[config.mk]
export PLATFORM = asap7
export DESIGN_NAME = iob_pcie_rx_ctrl
export DESIGN_NICKNAME = d
export VERILOG_FILES = /design/src/rtl/iob_pcie_rx_ctrl.sv
export SDC_FILE = /design/constraint.sdc
export NUM_CORES = 1
export LEC_CHECK = 0
export BUFFER_PORTS_ARGS = -buffer_cell BUFx2_ASAP7_75t_R
export CELL_PAD_IN_SITES_DETAIL_PLACEMENT = 0
export CELL_PAD_IN_SITES_GLOBAL_PLACEMENT = 1
export CORE_UTILIZATION = 49
export CORNER = BC
export DETAILED_ROUTE_END_ITERATION = 8
export GPL_TIMING_DRIVEN = 0
export PLACE_DENSITY_LB_ADDON = 0.1
export REMOVE_ABC_BUFFERS = 1
export SYNTH_ARGS = -nofsm -noshare
export SYNTH_HDL_FRONTEND = slang
export SYNTH_SLANG_ARGS = --single-unit
[constraint.sdc]
# times in ps, capacitances in fF
create_clock -name clk -period 935 [get_ports clk]
set_input_delay 187 -clock clk [delete_from_list [all_inputs] [get_ports clk]]
set_output_delay 187 -clock clk [all_outputs]
set_load 2 [all_outputs]
[src/rtl/iob_pcie_rx_ctrl.sv]
// ---------------------------------------------------------------------------
// iob_pcie_rx_ctrl
// RX-channel transaction controller. Takes one PCIe channel RX transaction at
// a time, acknowledges it, consumes 64-bit beats up to the requested length
// (in 32-bit words), and forwards them through a 1-entry register slice to
// the RX FIFO write port. It reports done/truncation status to the CPU side.
//
// Ports
//   clk, rst_n              clock, async active-low reset
//   chnl_rx_i               transaction in progress
//   chnl_rx_last_i          last transaction of the sequence
//   chnl_rx_len_i           transaction length in 32-bit words
//   chnl_rx_data_i          receive data beat
//   chnl_rx_data_valid_i    receive data valid
//   chnl_rx_data_ren_o      consume current beat
//   chnl_rx_ack_o           1-cycle transaction acknowledge
//   m_valid_o/m_data_o/m_keep_o/m_last_o, m_ready_i   FIFO write port
//   busy_o                  controller not idle
//   done_o                  1-cycle pulse when the transaction completes
//   err_o                   sticky: transaction ended before its length
//   len_o, last_o           latched length / last flag
// ---------------------------------------------------------------------------
module iob_pcie_rx_ctrl #(
    parameter int DATA_W           = 32,
    parameter int C_PCI_DATA_WIDTH = 64
) (
    input  logic                        clk,
    input  logic                        rst_n,
    input  logic                        chnl_rx_i,
    input  logic                        chnl_rx_last_i,
    input  logic [DATA_W-1:0]           chnl_rx_len_i,
    input  logic [C_PCI_DATA_WIDTH-1:0] chnl_rx_data_i,
    input  logic                        chnl_rx_data_valid_i,
    output logic                        chnl_rx_data_ren_o,
    output logic                        chnl_rx_ack_o,
    output logic                        m_valid_o,
    output logic [C_PCI_DATA_WIDTH-1:0] m_data_o,
    output logic [1:0]                  m_keep_o,
    output logic                        m_last_o,
    input  logic                        m_ready_i,
    output logic                        busy_o,
    output logic                        done_o,
    output logic                        err_o,
    output logic [DATA_W-1:0]           len_o,
    output logic                        last_o
);

    typedef enum logic [1:0] {S_IDLE, S_RECV, S_DONE} state_t;

    state_t                      state_q, state_d;
    logic [DATA_W-1:0]           len_q, len_d;
    logic [DATA_W-1:0]           beats_q, beats_d;
    logic [DATA_W-1:0]           cnt_q, cnt_d;
    logic                        last_q, last_d;
    logic                        err_q, err_d;
    logic                        ack_q, ack_d;
    logic                        done_sent_q, done_sent_d;
    logic                        armed_q, armed_d;

    // output register slice
    logic                        vld_q, vld_d;
    logic [C_PCI_DATA_WIDTH-1:0] data_q, data_d;
    logic [1:0]                  keep_q, keep_d;
    logic                        slast_q, slast_d;

    logic [DATA_W:0]             len_p1;
    logic                        is_last_beat;
    logic                        ren;
    logic                        accept;
    logic                        trunc;
    logic                        done_pulse;

    // beats = (len+1)>>1 with one extra bit so len=all-ones does not wrap
    assign len_p1       = {1'b0, chnl_rx_len_i} + {{DATA_W{1'b0}}, 1'b1};
    assign is_last_beat = (cnt_q == beats_q - {{(DATA_W-1){1'b0}}, 1'b1});

    // Reading stops combinationally once the count is met; gating with
    // chnl_rx_i keeps a beat from being taken in the cycle the channel aborts.
    assign ren    = (state_q == S_RECV) && chnl_rx_i && (cnt_q != beats_q) &&
                    (!vld_q || m_ready_i);
    assign accept = ren && chnl_rx_data_valid_i;
    assign trunc  = (state_q == S_RECV) && !chnl_rx_i && (cnt_q != beats_q);

    // done only once the slice has drained, and only once per transaction
    assign done_pulse = (state_q == S_DONE) && !vld_q && !done_sent_q;

    always_comb begin
        state_d     = state_q;
        len_d       = len_q;
        beats_d     = beats_q;
        cnt_d       = cnt_q;
        last_d      = last_q;
        err_d       = err_q;
        ack_d       = 1'b0;
        done_sent_d = done_sent_q;
        armed_d     = armed_q;
        vld_d       = vld_q;
        data_d      = data_q;
        keep_d      = keep_q;
        slast_d     = slast_q;

        if (accept) begin
            vld_d   = 1'b1;
            data_d  = chnl_rx_data_i;
            keep_d  = (is_last_beat && len_q[0]) ? 2'b01 : 2'b11;
            slast_d = is_last_beat;
        end else if (m_ready_i) begin
            vld_d   = 1'b0;
        end

        case (state_q)
            S_IDLE: begin
                // a start needs chnl_rx_i seen low first, so a level left high
                // across reset or a finished transaction is not re-acked
                if (!chnl_rx_i) begin
                    armed_d = 1'b1;
                end else if (armed_q) begin
                    armed_d     = 1'b0;
                    len_d       = chnl_rx_len_i;
                    last_d      = chnl_rx_last_i;
                    beats_d     = len_p1[DATA_W:1];
                    cnt_d       = '0;
                    err_d       = 1'b0;
                    ack_d       = 1'b1;
                    done_sent_d = 1'b0;
                    state_d     = (chnl_rx_len_i == '0) ? S_DONE : S_RECV;
                end
            end
            S_RECV: begin
                if (accept) begin
                    cnt_d = cnt_q + {{(DATA_W-1){1'b0}}, 1'b1};
                    if (is_last_beat) state_d = S_DONE;
                end else if (trunc) begin
                    err_d   = 1'b1;
                    state_d = S_DONE;
                end
            end
            S_DONE: begin
                if (done_pulse) done_sent_d = 1'b1;
                if ((done_sent_q || done_pulse) && !chnl_rx_i) begin
                    armed_d = 1'b1;
                    state_d = S_IDLE;
                end
            end
            default: state_d = S_IDLE;
        endcase
    end

    always_ff @(posedge clk or negedge rst_n) begin
        if (!rst_n) begin
            state_q     <= S_IDLE;
            len_q       <= '0;
            beats_q     <= '0;
            cnt_q       <= '0;
            last_q      <= 1'b0;
            err_q       <= 1'b0;
            ack_q       <= 1'b0;
            done_sent_q <= 1'b0;
            armed_q     <= 1'b0;
            vld_q       <= 1'b0;
            data_q      <= '0;
            keep_q      <= '0;
            slast_q     <= 1'b0;
        end else begin
            state_q     <= state_d;
            len_q       <= len_d;
            beats_q     <= beats_d;
            cnt_q       <= cnt_d;
            last_q      <= last_d;
            err_q       <= err_d;
            ack_q       <= ack_d;
            done_sent_q <= done_sent_d;
            armed_q     <= armed_d;
            vld_q       <= vld_d;
            data_q      <= data_d;
            keep_q      <= keep_d;
            slast_q     <= slast_d;
        end
    end

    assign chnl_rx_data_ren_o = ren;
    assign chnl_rx_ack_o      = ack_q;
    assign m_valid_o          = vld_q;
    assign m_data_o           = data_q;
    assign m_keep_o           = keep_q;
    // on truncation the beat still in the slice becomes the final one
    assign m_last_o           = vld_q && (slast_q || err_q || trunc);
    assign busy_o             = (state_q != S_IDLE);
    assign done_o             = done_pulse;
    assign err_o              = err_q;
    assign len_o              = len_q;
    assign last_o             = last_q;

endmodule

# --- Word level (Yosys, flattened, before mapping) ---
# Index checks and enable logic that the tools add are counted.
op_classes:
  n_addsub: 3
  n_eq_ne: 13
  n_mux: 28
  n_reduce_logical: 30
ops:
  columns: ["cell", "count"]
  rows:
  - ["$mux 32", 3]
  - ["$pmux 32 s2", 1]
  - ["$add 32x1->33 const B", 1]
  - ["$add 32x1->32 const B", 1]
  - ["$eq 32x32->1", 1]
  - ["$logic_not 32->1", 1]
  - ["$ne 32x32->1", 1]
  - ["$sub 32x1->32 const B", 1]
  - ["$mux 2", 8]
  - ["$mux 1", 12]
  - ["$ne 2x2->1 const B", 6]
  - ["$logic_and 1x1->1", 11]
  - ["$reduce_and 5->1", 2]
  - ["$reduce_and 4->1", 2]
  - ["$reduce_bool 2->1", 4]
  - ["$ne 3x3->1 const B", 2]
  - ["$pmux 1 s2", 3]
  - ["$pmux 2 s3", 1]
  - ["$logic_or 1x1->1", 4]
  - ["$logic_not 1->1", 3]
  - ["$reduce_and 3->1", 1]
  - ["$eq 2x1->1 const B", 1]
  - ["$eq 2x2->1 const B", 1]
  - ["$logic_not 2->1", 1]
  - ["other kinds (2)", 2]
totals:
  ff_bits: 171
  inputBits: 102
  out_inout_bits: 106
  word_cells: 87

# --- Depth between registers and ports, before layout ---
# Gate-level depths: netlist (run 1).
depth:
  ltp_word: 7
  depth_mapped: 11

# --- Least setup slack after synthesis (run 1) ---
# Ideal clock, no wire load.
synth_path:
  path_type: "input to register"
  start: "in chnl_rx_len_i[4]"
  end: "reg beats_q[30]"
  setup_ps: 14.7
  arrival_time_ps: 451.6
  required_ps: 920.3
  slack_ps: 468.8
  cell_stages: 9
  path_buffers: 0
  path_cell_list: "AND5x2 AND5x2 AND5x2 AND5x2 AND5x2 AND3x2 AND4x2 XOR2x1 OA21x2"
synth_between:
  elab_chain_len: 1
synth_lines:
  columns: ["element", "line", "text"]
  rows:
  - ["from (decl)", "31", "input logic [DATA_W-1:0] chnl_rx_len_i,"]
  - ["$add 32x1->33", "74", "assign len_p1 = {1'b0, chnl_rx_len_i} + {{DATA_W{1'b0}}, 1'b1};"]
  - ["to (signal assigned)", "167", "beats_q <= beats_d;"]
  - ["to (decl)", "52", "logic [DATA_W-1:0] beats_q, beats_d;"]
# No other way between the ends.
# A chain may end at the register's enable or synchronous reset.

# --- Worst setup path after layout (run 1) ---
layout_path:
  start: "in chnl_rx_i"
  end: "reg state_q[1]"
layout_between:
  elab_chain_len: 6
  word_cells_on_any_way: 15
layout_lines:
  columns: ["element", "line", "text"]
  rows:
  - ["from (decl)", "29", "input logic chnl_rx_i,"]
  - ["$logic_and 1x1->1 (3 in series)", "79", "assign ren = (state_q == S_RECV) && chnl_rx_i && (cnt_q != beats_q) &&"]
  - ["$logic_and 1x1->1", "81", "assign accept = ren && chnl_rx_data_valid_i;"]
  - ["$ne 3x3->1 (no line) / $mux 2 (equally long branches)", null, null]
  - ["$reduce_and 5->1 (no line) / $pmux 2 s3 (equally long branches)", null, null]
  - ["to (signal assigned)", "165", "state_q <= state_d;"]
  - ["to (decl)", "50", "state_t state_q, state_d;"]
# Parallel ways exist; a longest one is shown, timed or not.

==> results of run 1 <==
## logic make-up (layout without fill, tap and decap cells)
group           count (synthesis)  count (layout)  synth area share
other cells                     1             171         0.0003182
buf+inv                       167             364           0.06343
xor+xnor                       84              84           0.09812
flops                         171             171            0.4716
simple gates                  332             332            0.2309
compound gates                186             186            0.1356
## how the worst max path moves through the flow
stage / start / end / cells past startpoint
after global placement: chnl_rx_i / beats_q[3]$_DFFE_PN0P_ / 6
after global routing: beats_q[8]$_DFFE_PN0P_ / state_q[1]$_DFFE_PN0P_ / 10
after floorplan: chnl_rx_i / beats_q[3]$_DFFE_PN0P_ / 5
final: chnl_rx_i / state_q[1]$_DFFE_PN0P_ / 9
after CTS: beats_q[8]$_DFFE_PN0P_ / m_last_o / 9
after detailed placement: chnl_rx_i / state_q[1]$_DFFE_PN0P_ / 9
## metal layers
metal	track usage	vias to the layer above
M5	0.02843	0
M7	0	-
M6	0	0
M3	0.1791	504
M2	0.2335	5284
M4	0.02958	94
M1	-	3658
## stage by stage
| step | instances | total power [uW] | util | setup WS, ps |
|---|---|---|---|---|
| floorplan | 1067 | 981.2 | - | 220.6 |
| global placement | 1396 | 1143 | 0.5829 | 41.28 |
| detailed placement | 1400 | 1133 | 0.5879 | 391.6 |
| CTS | 1430 | 1368 | 0.6055 | 424.7 |
| global route | 1430 | 1409 | 0.6055 | 412.2 |
| finish | 1430 | 1361 | 0.6055 | 420.6 |
## registers in the layout, indices dropped and copies added, names as in the netlist
name / count
armed_q: 1
beats_q: 32
chnl_rx_ack_o: 1
cnt_q: 32
done_sent_q: 1
err_o: 1
last_o: 1
len_o: 32
m_data_o: 64
m_keep_o: 2
m_valid_o: 1
slast_q: 1
state_q: 2
## critical path, delay by kind of cell
| family | cells | cell delay, ps |
|---|---|---|
| buffers and inverters | 4 | 125 |
| AND/OR/NAND/NOR | 2 | 46 |
| AO/OA/AOI/OAI | 3 | 121 |
## cells in the mapped netlist
cell | number | area [sq um]
OA22x2 | 1 | 0.1458
NAND2x1 | 46 | 4.024
BUFx3 | 1 | 0.08748
DFFASRHQNx1 | 171 | 64.82
NAND3x1 | 1 | 0.1604
NOR2x1 | 12 | 1.050
XNOR2x2 | 56 | 8.981
OAI21x1 | 11 | 1.283
OR2x2 | 7 | 0.6124
OA211x2 | 5 | 0.5832
AND3x2 | 1 | 0.1021
OR3x1 | 20 | 1.750
BUFx2 | 41 | 2.989
AND5x1 | 12 | 1.400
XOR2x2 | 27 | 4.330
OAI22x1 | 1 | 0.1458
OR4x1 | 18 | 1.837
AO31x2 | 1 | 0.2333
OA21x2 | 31 | 3.164
AND2x2 | 122 | 10.67
AO32x1 | 3 | 0.3499
XOR2x1 | 1 | 0.1750
AND4x2 | 4 | 0.4666
INVx1 | 123 | 5.380
BUFx6f | 1 | 0.1458
NOR3x1 | 2 | 0.3208
BUFx5 | 1 | 0.1166
OR5x1 | 11 | 1.283
AO21x1 | 108 | 9.448
AO22x1 | 1 | 0.1312
AND5x2 | 5 | 1.458
AND4x1 | 27 | 2.756
AOI21x1 | 21 | 2.449
AND3x1 | 44 | 3.849
TIEHIx1 | 1 | 0.04374
AO211x2 | 3 | 0.6998
## final cells by class
type                            instances  share of cell area
Clock inverter                         11            0.006046
Multi-Input combinational cell        602              0.3840
Tap cell                              122             0.02138
Sequential cell                       171              0.3896
Tie cell                              171             0.04495
Clock buffer                           19             0.02304
Timing Repair Buffer                  211             0.09857
Inverter                              123             0.03242
## power groups by stage
stage	registers (uW)	logic (uW)	clock network, uW
after global placement	514	628	0
after detailed placement	513	620	0
after CTS	507	622	238
final	507	620	233
after floorplan	499	482	0
after global routing	515	650	245
==> impl_metrics.csv, run 1 <==
group,metric,value,unit
setup_path,worstPathArrival,559,ps
clock_network,cts_tree,"built",
timing,fmax,1944,MHz
layout,nFillCells,1583,
floorplan,dieWidth,18.75,um
layout,syn2layout_area_growth,21.07,%
timing,setup_violations,0,
route,wl,2.748,mm
route,drt_first_pass_iters,4,
timing,drv_slew,0,
setup_path,r2r_setup_slack,424,ps
route,wl_m3,1.265,mm
setup_path,path_cells,"BUFx2, OA211x2, INVx1, AO211x2, INVx2, BUFx16f, AND2x2, NOR3x1, AO22x1",
power_and_ir_drop,combinationalPowerShare,0.456,
clock_network,cts_hold_buffers,0,
power_and_ir_drop,pwr-share-clk,0.172,
clock_network,cts-htree-levels,4,
timing,tightest_slew,261.0,ps
timing,period_share,0.5501,
min_path,hold_end,"m_keep_o[0]$_DFFE_PN0P_",
logic_synthesis,synth_area_per_cell,0.1461,sq um
timing,holdWs,38.36,ps
power_and_ir_drop,p_sw,474.4,uW
route,ant_nets,0,
power_and_ir_drop,vdd_drop_max,0.004001,V
clock_network,clk_pin_slew,13,ps
power_and_ir_drop,power.share.sequential,0.373,
floorplan,dieArea,351.5,sq um
layout,layout_common_cells,"206 x BUFx2, 171 x DFFASRHQNx1, 171 x TIEHIx1, 122 x AND2x2, 122 x INVx1",
timing,fin_crit,514.4,ps
setup_path,cp_slowest_stage_delay,78,ps
placed_design,dp_hpwl,2.016,mm
logic_synthesis,synth_area,137.4,sq um
global_routing,grt-ovfl-total,0,
setup_path,critPathMaxFanout,77,
clock_network,cts_setup_buffers,0,
global_routing,grt_pass1_wl,4.319,mm
power_and_ir_drop,sw_frac_of_total,0.3487,
power_and_ir_drop,internal-power,886.1,uW
layout,antenna_cells,0,
route,via_per_inst,6.671,
route,top_layer,"M5",
global_routing,grt_max_degree,83,
setup_path,r2r_end,"state_q[1]$_DFFE_PN0P_",
placed_design,place_area,161.6,sq um
floorplan,fp-row-count,61,
min_path,hold_depth,1,
floorplan,die_y,18.75,um
placed_design,gp_congestion,0.5496,
route,wl_per_cell,1.922,um
power_and_ir_drop,p_leak,0.08555,uW
route,wl_m2,1.101,mm
route,vias,9540,
layout,layout_commonest_cell,"BUFx2",
timing,rsz0062_at_grt,"false",
logic_synthesis,ys_warn_count,1,
setup_path,crit_type,"in -> reg",
clock_network,cts_sinks,171,
floorplan,ios,208,
clock_network,clockBufferDepth,2,
floorplan,initial_core_util,0.5001,
job,maxCapViolations,0,
route,m4_length,278,um
route,drc,0,
timing,fin_tns_setup,0,ps
timing,hold_violations,0,
layout,fin_area,166.4,sq um
layout,multi_input_area,63.90,sq um
setup_path,reg2reg_from,"beats_q[8]$_DFFE_PN0P_",
setup_path,critPathSlowestCell,"AO211x2",
global_routing,grt_pass1_vias,8780,
layout,layout.nets,1399,
setup_path,critPathRequiredTime,980,ps
setup_path,reg2reg_depth,10,
logic_synthesis,synth_seq_cells,171,
layout,layout-drive-gt1-share,0.3869,
logic_synthesis,synth_cell_types,36,
logic_synthesis,netlist_instances,941,
timing,finClkSkew,5.280,ps
logic_synthesis,ys_seq_area_frac,0.4716,
floorplan,core_area,274.8,sq um
min_path,min_from,"m_keep_o[0]$_DFFE_PN0P_",
setup_path,critPathCaptureType,"flip-flop",
clock_network,postCtsResizedCells,0,
status,status,"completed",
min_path,hp-class,"reg -> reg",
placed_design,io_buffers,207,
global_routing,grt_use_total,0.09500,
layout,seq_area,64.82,sq um
clock_network,numCtsBuffers,17,
power_and_ir_drop,power_density,8176,nW/um^2
timing,relSlewSlack,0.1844,
route,drtIter0Drc,231,
clock_network,insertion_delay,64,ps
clock_network,clockRootBuffer,"BUFx4",
setup_path,cp-start-kind,"primary input",
No activity file was read; power rests on OpenSTA's default activity.
==> run 2: changes to the inputs <==
- CORE_UTILIZATION: 49 -> 45
- clock period: 935 -> 490 ps (I/O delays scaled with it)
==> run 2 against run 1 <==
- register-to-register slack worse by 390 ps
- via count up 0.59%
- largest cell class unchanged
- global-route usage decreased by 0.40 points
==> impl_metrics.csv, run 2 (synthesis results as in run 1) <==
group,metric,value,unit
floorplan,initial_core_util,0.4560,
setup_path,r2r_setup_slack,34,ps
route,via_per_inst,6.669,
placed_design,dp_hpwl,2.050,mm
timing,tightest_slew,261.9,ps
route,wl_m2,1.247,mm
setup_path,critPathMaxFanout,41,
global_routing,grt_max_degree,74,
power_and_ir_drop,power,2622,uW
layout,layout-drive-gt1-share,0.3883,
setup_path,cp-start-kind,"flip-flop",
clock_network,cts-htree-levels,4,
timing,period_share,0.9298,
job,maxCapViolations,0,
clock_network,clk_pin_slew,15,ps
timing,fmax,2195,MHz
floorplan,fp-row-count,64,
timing,finClkSkew,5.363,ps
timing,fin_tns_setup,0,ps
global_routing,grt_pass1_wl,4.478,mm
setup_path,reg2reg_from,"beats_q[8]$_DFFE_PN0P_",
clock_network,numCtsBuffers,17,
min_path,min_from,"m_keep_o[0]$_DFFE_PN0P_",
route,wl,2.847,mm
layout,largest_reg_flops,64,
route,m4_length,205,um
clock_network,cts_sinks,171,
global_routing,grt_use_total,0.09099,
power_and_ir_drop,p_leak,0.08598,uW
layout,layout_common_cells,"207 x BUFx2, 171 x DFFASRHQNx1, 171 x TIEHIx1, 122 x AND2x2, 122 x INVx1",
timing,relSlewSlack,0.1817,
route,drc,0,
clock_network,clockRootBuffer,"BUFx4",
setup_path,critPathRequiredTime,538,ps
layout,layout_commonest_cell,"BUFx2",
global_routing,grt_pass1_vias,8557,
timing,hold_violations,0,
floorplan,dieWidth,19.48,um
power_and_ir_drop,vdd_drop_max,0.003485,V
layout,post-route-util,0.5554,
power_and_ir_drop,power_density,15660,nW/um^2
setup_path,crit_type,"reg -> reg",
placed_design,preCtsSetupSlack,-0.8417,ps
route,wl_m3,1.298,mm
route,wl_per_cell,1.978,um
setup_path,path_cells,"XNOR2x2, AND4x1, AND5x1, AND3x1, AO211x2, INVx2, BUFx16f, AND2x2, NOR3x1, AO22x1",
clock_network,clockBufferDepth,2,
timing,setup_ws,34.40,ps
floorplan,ios,208,
placed_design,gp_congestion,0.5423,
floorplan,die_y,19.48,um
setup_path,critPathSlowestCell,"DFFASRHQNx1",
route,drt_first_pass_iters,3,
layout,antenna_cells,0,
floorplan,core_area,301.4,sq um
setup_path,cp_slowest_stage_delay,62,ps
setup_path,critPathCaptureType,"flip-flop",
global_routing,grt-ovfl-total,0,
clock_network,insertion_delay,65,ps
timing,rsz0062_at_grt,"false",
route,vias,9596,
floorplan,dieArea,379.3,sq um
timing,drv_slew,0,
setup_path,worstPathArrival,504,ps
layout,syn2layout_area_growth,21.79,%
route,drtIter0Drc,229,
min_path,hp-class,"reg -> reg",
timing,setup_violations,0,
layout,layout.nets,1400,
timing,fin_crit,455.6,ps
status,status,"completed",
route,ant_nets,0,
placed_design,io_buffers,207,
setup_path,cp-startpoint,"beats_q[8]$_DFFE_PN0P_",
clock_network,cts_tree,"built",
==> run 2: power by group <==
part	switching (uW)	internal, uW	leakage (uW)	total, uW
Combinational	531	654	0.0618	1180
Clock	216	255	0.00476	471
Sequential	168	799	0.0194	966
==> run 2: path summary, 6_finish.rpt <==
path / end / cells past startpoint
max in group asynchronous: beats_q[7]$_DFFE_PN0P_ / 2
min in group asynchronous: m_data_o[42]$_DFFE_PN0P_ / 1
worst min register to register: m_keep_o[0]$_DFFE_PN0P_ / 1
worst min-delay path: m_keep_o[0]$_DFFE_PN0P_ / 1
worst max register to register: state_q[1]$_DFFE_PN0P_ / 10
worst max-delay path: state_q[1]$_DFFE_PN0P_ / 10
==> run 2: per-stage QoR <==
step / cells / hold slack [ps] / area, sq um
5_1_grt: 1439 / 36.60 / 167.4
3_3_place_gp: 1402 / 37.53 / 160.4
2_1_floorplan: 1067 / 36.03 / 141.5
3_5_place_dp: 1406 / 37.70 / 161.7
4_1_cts: 1439 / 37.55 / 167.4
6_report: 1439 / 38.09 / 167.4
==> run 2: layout make-up <==
type                            instances  area (sq um)
Fill cell                            1700         134.0
Sequential cell                       171         64.82
Multi-Input combinational cell        603         64.14
Timing Repair Buffer                  211         16.40
Tie cell                              171         7.480
Inverter                              123         5.395
Clock buffer                           22         4.257
Tap cell                              128         3.732
Clock inverter                         10         1.166
==> run 2: metal layers <==
layer,part of all wire,track usage,vias up
M6,0,0,0
M3,0.46,0.1667,458
M5,0.034,0.02730,0
M2,0.44,0.2319,5371
M1,-,-,3665
M7,0,0,-
M4,0.072,0.02338,102
==> run 2: worst max-delay path, delay by kind of cell, from the launching register on <==
| family | cells | cell delay (ps) |
|---|---|---|
| xor gates and xnor gates | 1 | 32 |
| AOI/OAI and AO/OA | 2 | 73 |
| DFF | 1 | 62 |
| buffers and inverters | 2 | 94 |
| and+or+nand+nor | 5 | 130 |
==> run 2: repair_timing <==
| action | CTS | global route |
|---|---|---|
| hold buffers | 0 | 0 |
| resized for setup | 0 | 0 |
| setup endpoints to repair | 1 | 0 |
| setup buffers | 0 | 0 |
==> run 3: changes to the inputs <==
- ABC_AREA: unset -> 1
- CORE_UTILIZATION: 45 -> 46
==> run 3 against run 2 <==
- combinational power up 26%
- clock skew is 0.61 ps lower
- clock power shrank 2%
- hold slack got worse by 3.2 ps
- largest power group unchanged
- via count grew 18%
- power increased by 12%
- first-iteration DRC count fell by 3.5%
- sequential share of layout area shrank 5.2 points
- final cell count is 23% higher
- sequential power increased by 2.7%
- non-clock buffer count is 2 higher
- critical path depth decreased by 1
- highest routed layer unchanged
==> impl_metrics.csv, run 3 <==
group,metric,value,unit
status,status,"completed",
floorplan,fp-row-count,69,
clock_network,insertion_delay,65,ps
setup_path,reg2reg_depth,7,
route,m4_length,348,um
clock_network,cts_setup_buffers,0,
timing,tightest_slew,269.8,ps
layout,largest_reg_flops,64,
global_routing,grt_use_m3,0.1827,
power_and_ir_drop,p_leak,0.09700,uW
route,via_per_inst,6.433,
clock_network,numCtsBuffers,17,
timing,fin_crit,475.4,ps
timing,hold_violations,0,
logic_synthesis,synth_compound_area_frac,0.1544,
power_and_ir_drop,power,2947,uW
logic_synthesis,synth_seq_cells,171,
layout,syn2layout_area_growth,18.33,%
clock_network,postCtsResizedCells,0,
global_routing,grt-ovfl-total,0,
global_routing,grt_pass1_vias,10750,
route,wl,3.444,mm
clock_network,cts_tree,"built",
job,maxCapViolations,0,
clock_network,cts-htree-levels,4,
logic_synthesis,yosysMostFrequentCell,"INVx1",
logic_synthesis,async_reset_ff_frac,1.000,
setup_path,crit_type,"in -> reg",
route,wl_per_cell,1.953,um
power_and_ir_drop,power_density,15240,nW/um^2
setup_path,r2r_setup_slack,23,ps
layout,layout.nets,1717,
layout,layout_common_cells,"210 x INVx1, 207 x BUFx2, 181 x NOR2x1, 171 x DFFASRHQNx1, 171 x TIEHIx1",
timing,relSlewSlack,0.1568,
timing,setup_violations,0,
floorplan,initial_core_util,0.4666,
global_routing,grt_use_total,0.09810,
logic_synthesis,synth_area_per_cell,0.1295,sq um
route,wl_m2,1.377,mm
timing,holdWs,34.90,ps
floorplan,dieWidth,20.84,um
logic_synthesis,synth_area,163.4,sq um
logic_synthesis,synth-simple-area-share,0.3021,
timing,period_share,0.9701,
clock_network,cts_sinks,171,
timing,finClkSkew,4.755,ps
timing,rsz0062_at_grt,"false",
route,drt_first_pass_iters,4,
logic_synthesis,synth_area_leader_cell,"DFFASRHQNx1",
clock_network,clk_pin_slew,15,ps
logic_synthesis,synthXorXnorAreaFrac,0.06480,
setup_path,r2r_end,"beats_q[11]$_DFFE_PN0P_",
logic_synthesis,yosys-top-cells-count,"211 x INVx1, 181 x NOR2x1, 171 x DFFASRHQNx1",
placed_design,gp_congestion,0.5781,
floorplan,ios,208,
layout,layout-drive-gt1-share,0.2529,
global_routing,busiest_layer,"M2",
clock_network,clockBufferDepth,2,
clock_network,clockRootBuffer,"BUFx4",
layout,antenna_cells,0,
setup_path,worstPathArrival,530,ps
logic_synthesis,ys_seq_area_frac,0.3968,
route,drc,0,
logic_synthesis,netlist_instances,1261,
logic_synthesis,synth_cell_types,39,
logic_synthesis,synthAdderAreaFrac,0,
route,vias,11340,
power_and_ir_drop,vdd_drop_max,0.003972,V
setup_path,critPathRequiredTime,545,ps
route,wl_m3,1.558,mm
logic_synthesis,synth_top_area_share,0.3968,
logic_synthesis,synth_ff_type,"DFFASRHQNx1",
clock_network,cts_hold_buffers,0,
min_path,hp-class,"in -> async",
setup_path,cp-startpoint,"chnl_rx_i",
floorplan,core_area,350.1,sq um
global_routing,grtUsagem4,0.04469,
floorplan,die_y,20.84,um
route,ant_nets,0,
timing,drv_slew,0,
setup_path,critPathMaxFanout,39,
setup_path,reg2reg_from,"armed_q$_DFFE_PN0P_",
timing,fin_tns_setup,0,ps
timing,fmax,2104,MHz
logic_synthesis,synth_area_leaders,"DFFASRHQNx1 40%, NOR2x1 9.7%, AO21x1 7.8%",
global_routing,grtUsagem2,0.2251,
route,drtIter0Drc,221,
layout,layout_commonest_cell,"INVx1",
global_routing,grt_pass1_wl,5.433,mm
floorplan,dieArea,434.5,sq um
placed_design,dp_hpwl,2.672,mm
global_routing,grt_max_degree,67,
setup_path,critical_path.endpoint,"beats_q[11]$_DFFE_PN0P_",
logic_synthesis,ys_warn_count,1,
placed_design,io_buffers,207,
setup_path,critPathCaptureType,"flip-flop",
setup_path,cp-start-kind,"primary input",
logic_synthesis,synth_comb_area_leader,"simple AND/OR/NAND/NOR gates",
==> run 3: how the worst min path moves through the flow <==
stage / from / endpoint / cells after the start
floorplan: m_keep_o[0]$_DFFE_PN0P_ / m_keep_o[0]$_DFFE_PN0P_ / 1
global placement: m_keep_o[0]$_DFFE_PN0P_ / m_keep_o[0]$_DFFE_PN0P_ / 1
detailed placement: m_keep_o[0]$_DFFE_PN0P_ / m_keep_o[0]$_DFFE_PN0P_ / 1
CTS: m_ready_i / m_valid_o$_DFFE_PN0P_ / 2
global route: rst_n / m_data_o[13]$_DFFE_PN0P_ / 1
finish: rst_n / m_data_o[13]$_DFFE_PN0P_ / 1
==> run 3: power by group <==
part / switching (uW) / internal, uW
clock: 205 / 255
combinational: 815 / 678
sequential: 206 / 786
total: 1230 / 1720
==> run 3: cells by family (layout without fill, tap and decap cells) <==
group	after synthesis	after routing
XOR/XNOR	66	66
AO/OA/AOI/OAI	251	251
flip-flops	171	171
buffers and inverters	261	455
AND/OR/NAND/NOR	511	511
other	1	171
==> run 3: per-layer routing <==
layer	up-vias	part of all wire
M7	-	0
M6	0	0
M5	0	0.046
M4	140	0.10
M3	555	0.45
M2	6142	0.40
M1	4504	-
==> run 3: stage by stage <==
step                      utilization  std cells  instance area [sq um]  setup WS, ps
after floorplan                     -       1383                  166.8        -26.12
after global placement         0.5311       1728                  185.9        -168.7
after detailed placement       0.5367       1734                  187.9        -25.05
after CTS                      0.5521       1763                  193.3         39.58
after global routing           0.5521       1763                  193.3         13.25
final                          0.5521       1763                  193.3         14.64
==> run 3: layout make-up <==
class,count,area (sq um)
Tie cell,171,7.480
Clock inverter,7,1.079
Sequential cell,171,64.82
Inverter,213,9.375
Timing Repair Buffer,213,17.04
Multi-Input combinational cell,828,85.16
Clock buffer,22,4.316
Tap cell,138,4.024
Fill cell,2022,156.8
==> run 3: critical path, stage by stage <==
cell	delay (ps)
BUFx2	13
INVx1	11
NOR2x1	66
AND2x2	79
INVx2	86
BUFx16f	33
NOR2x1	27
OA21x2	23
AO21x1	15
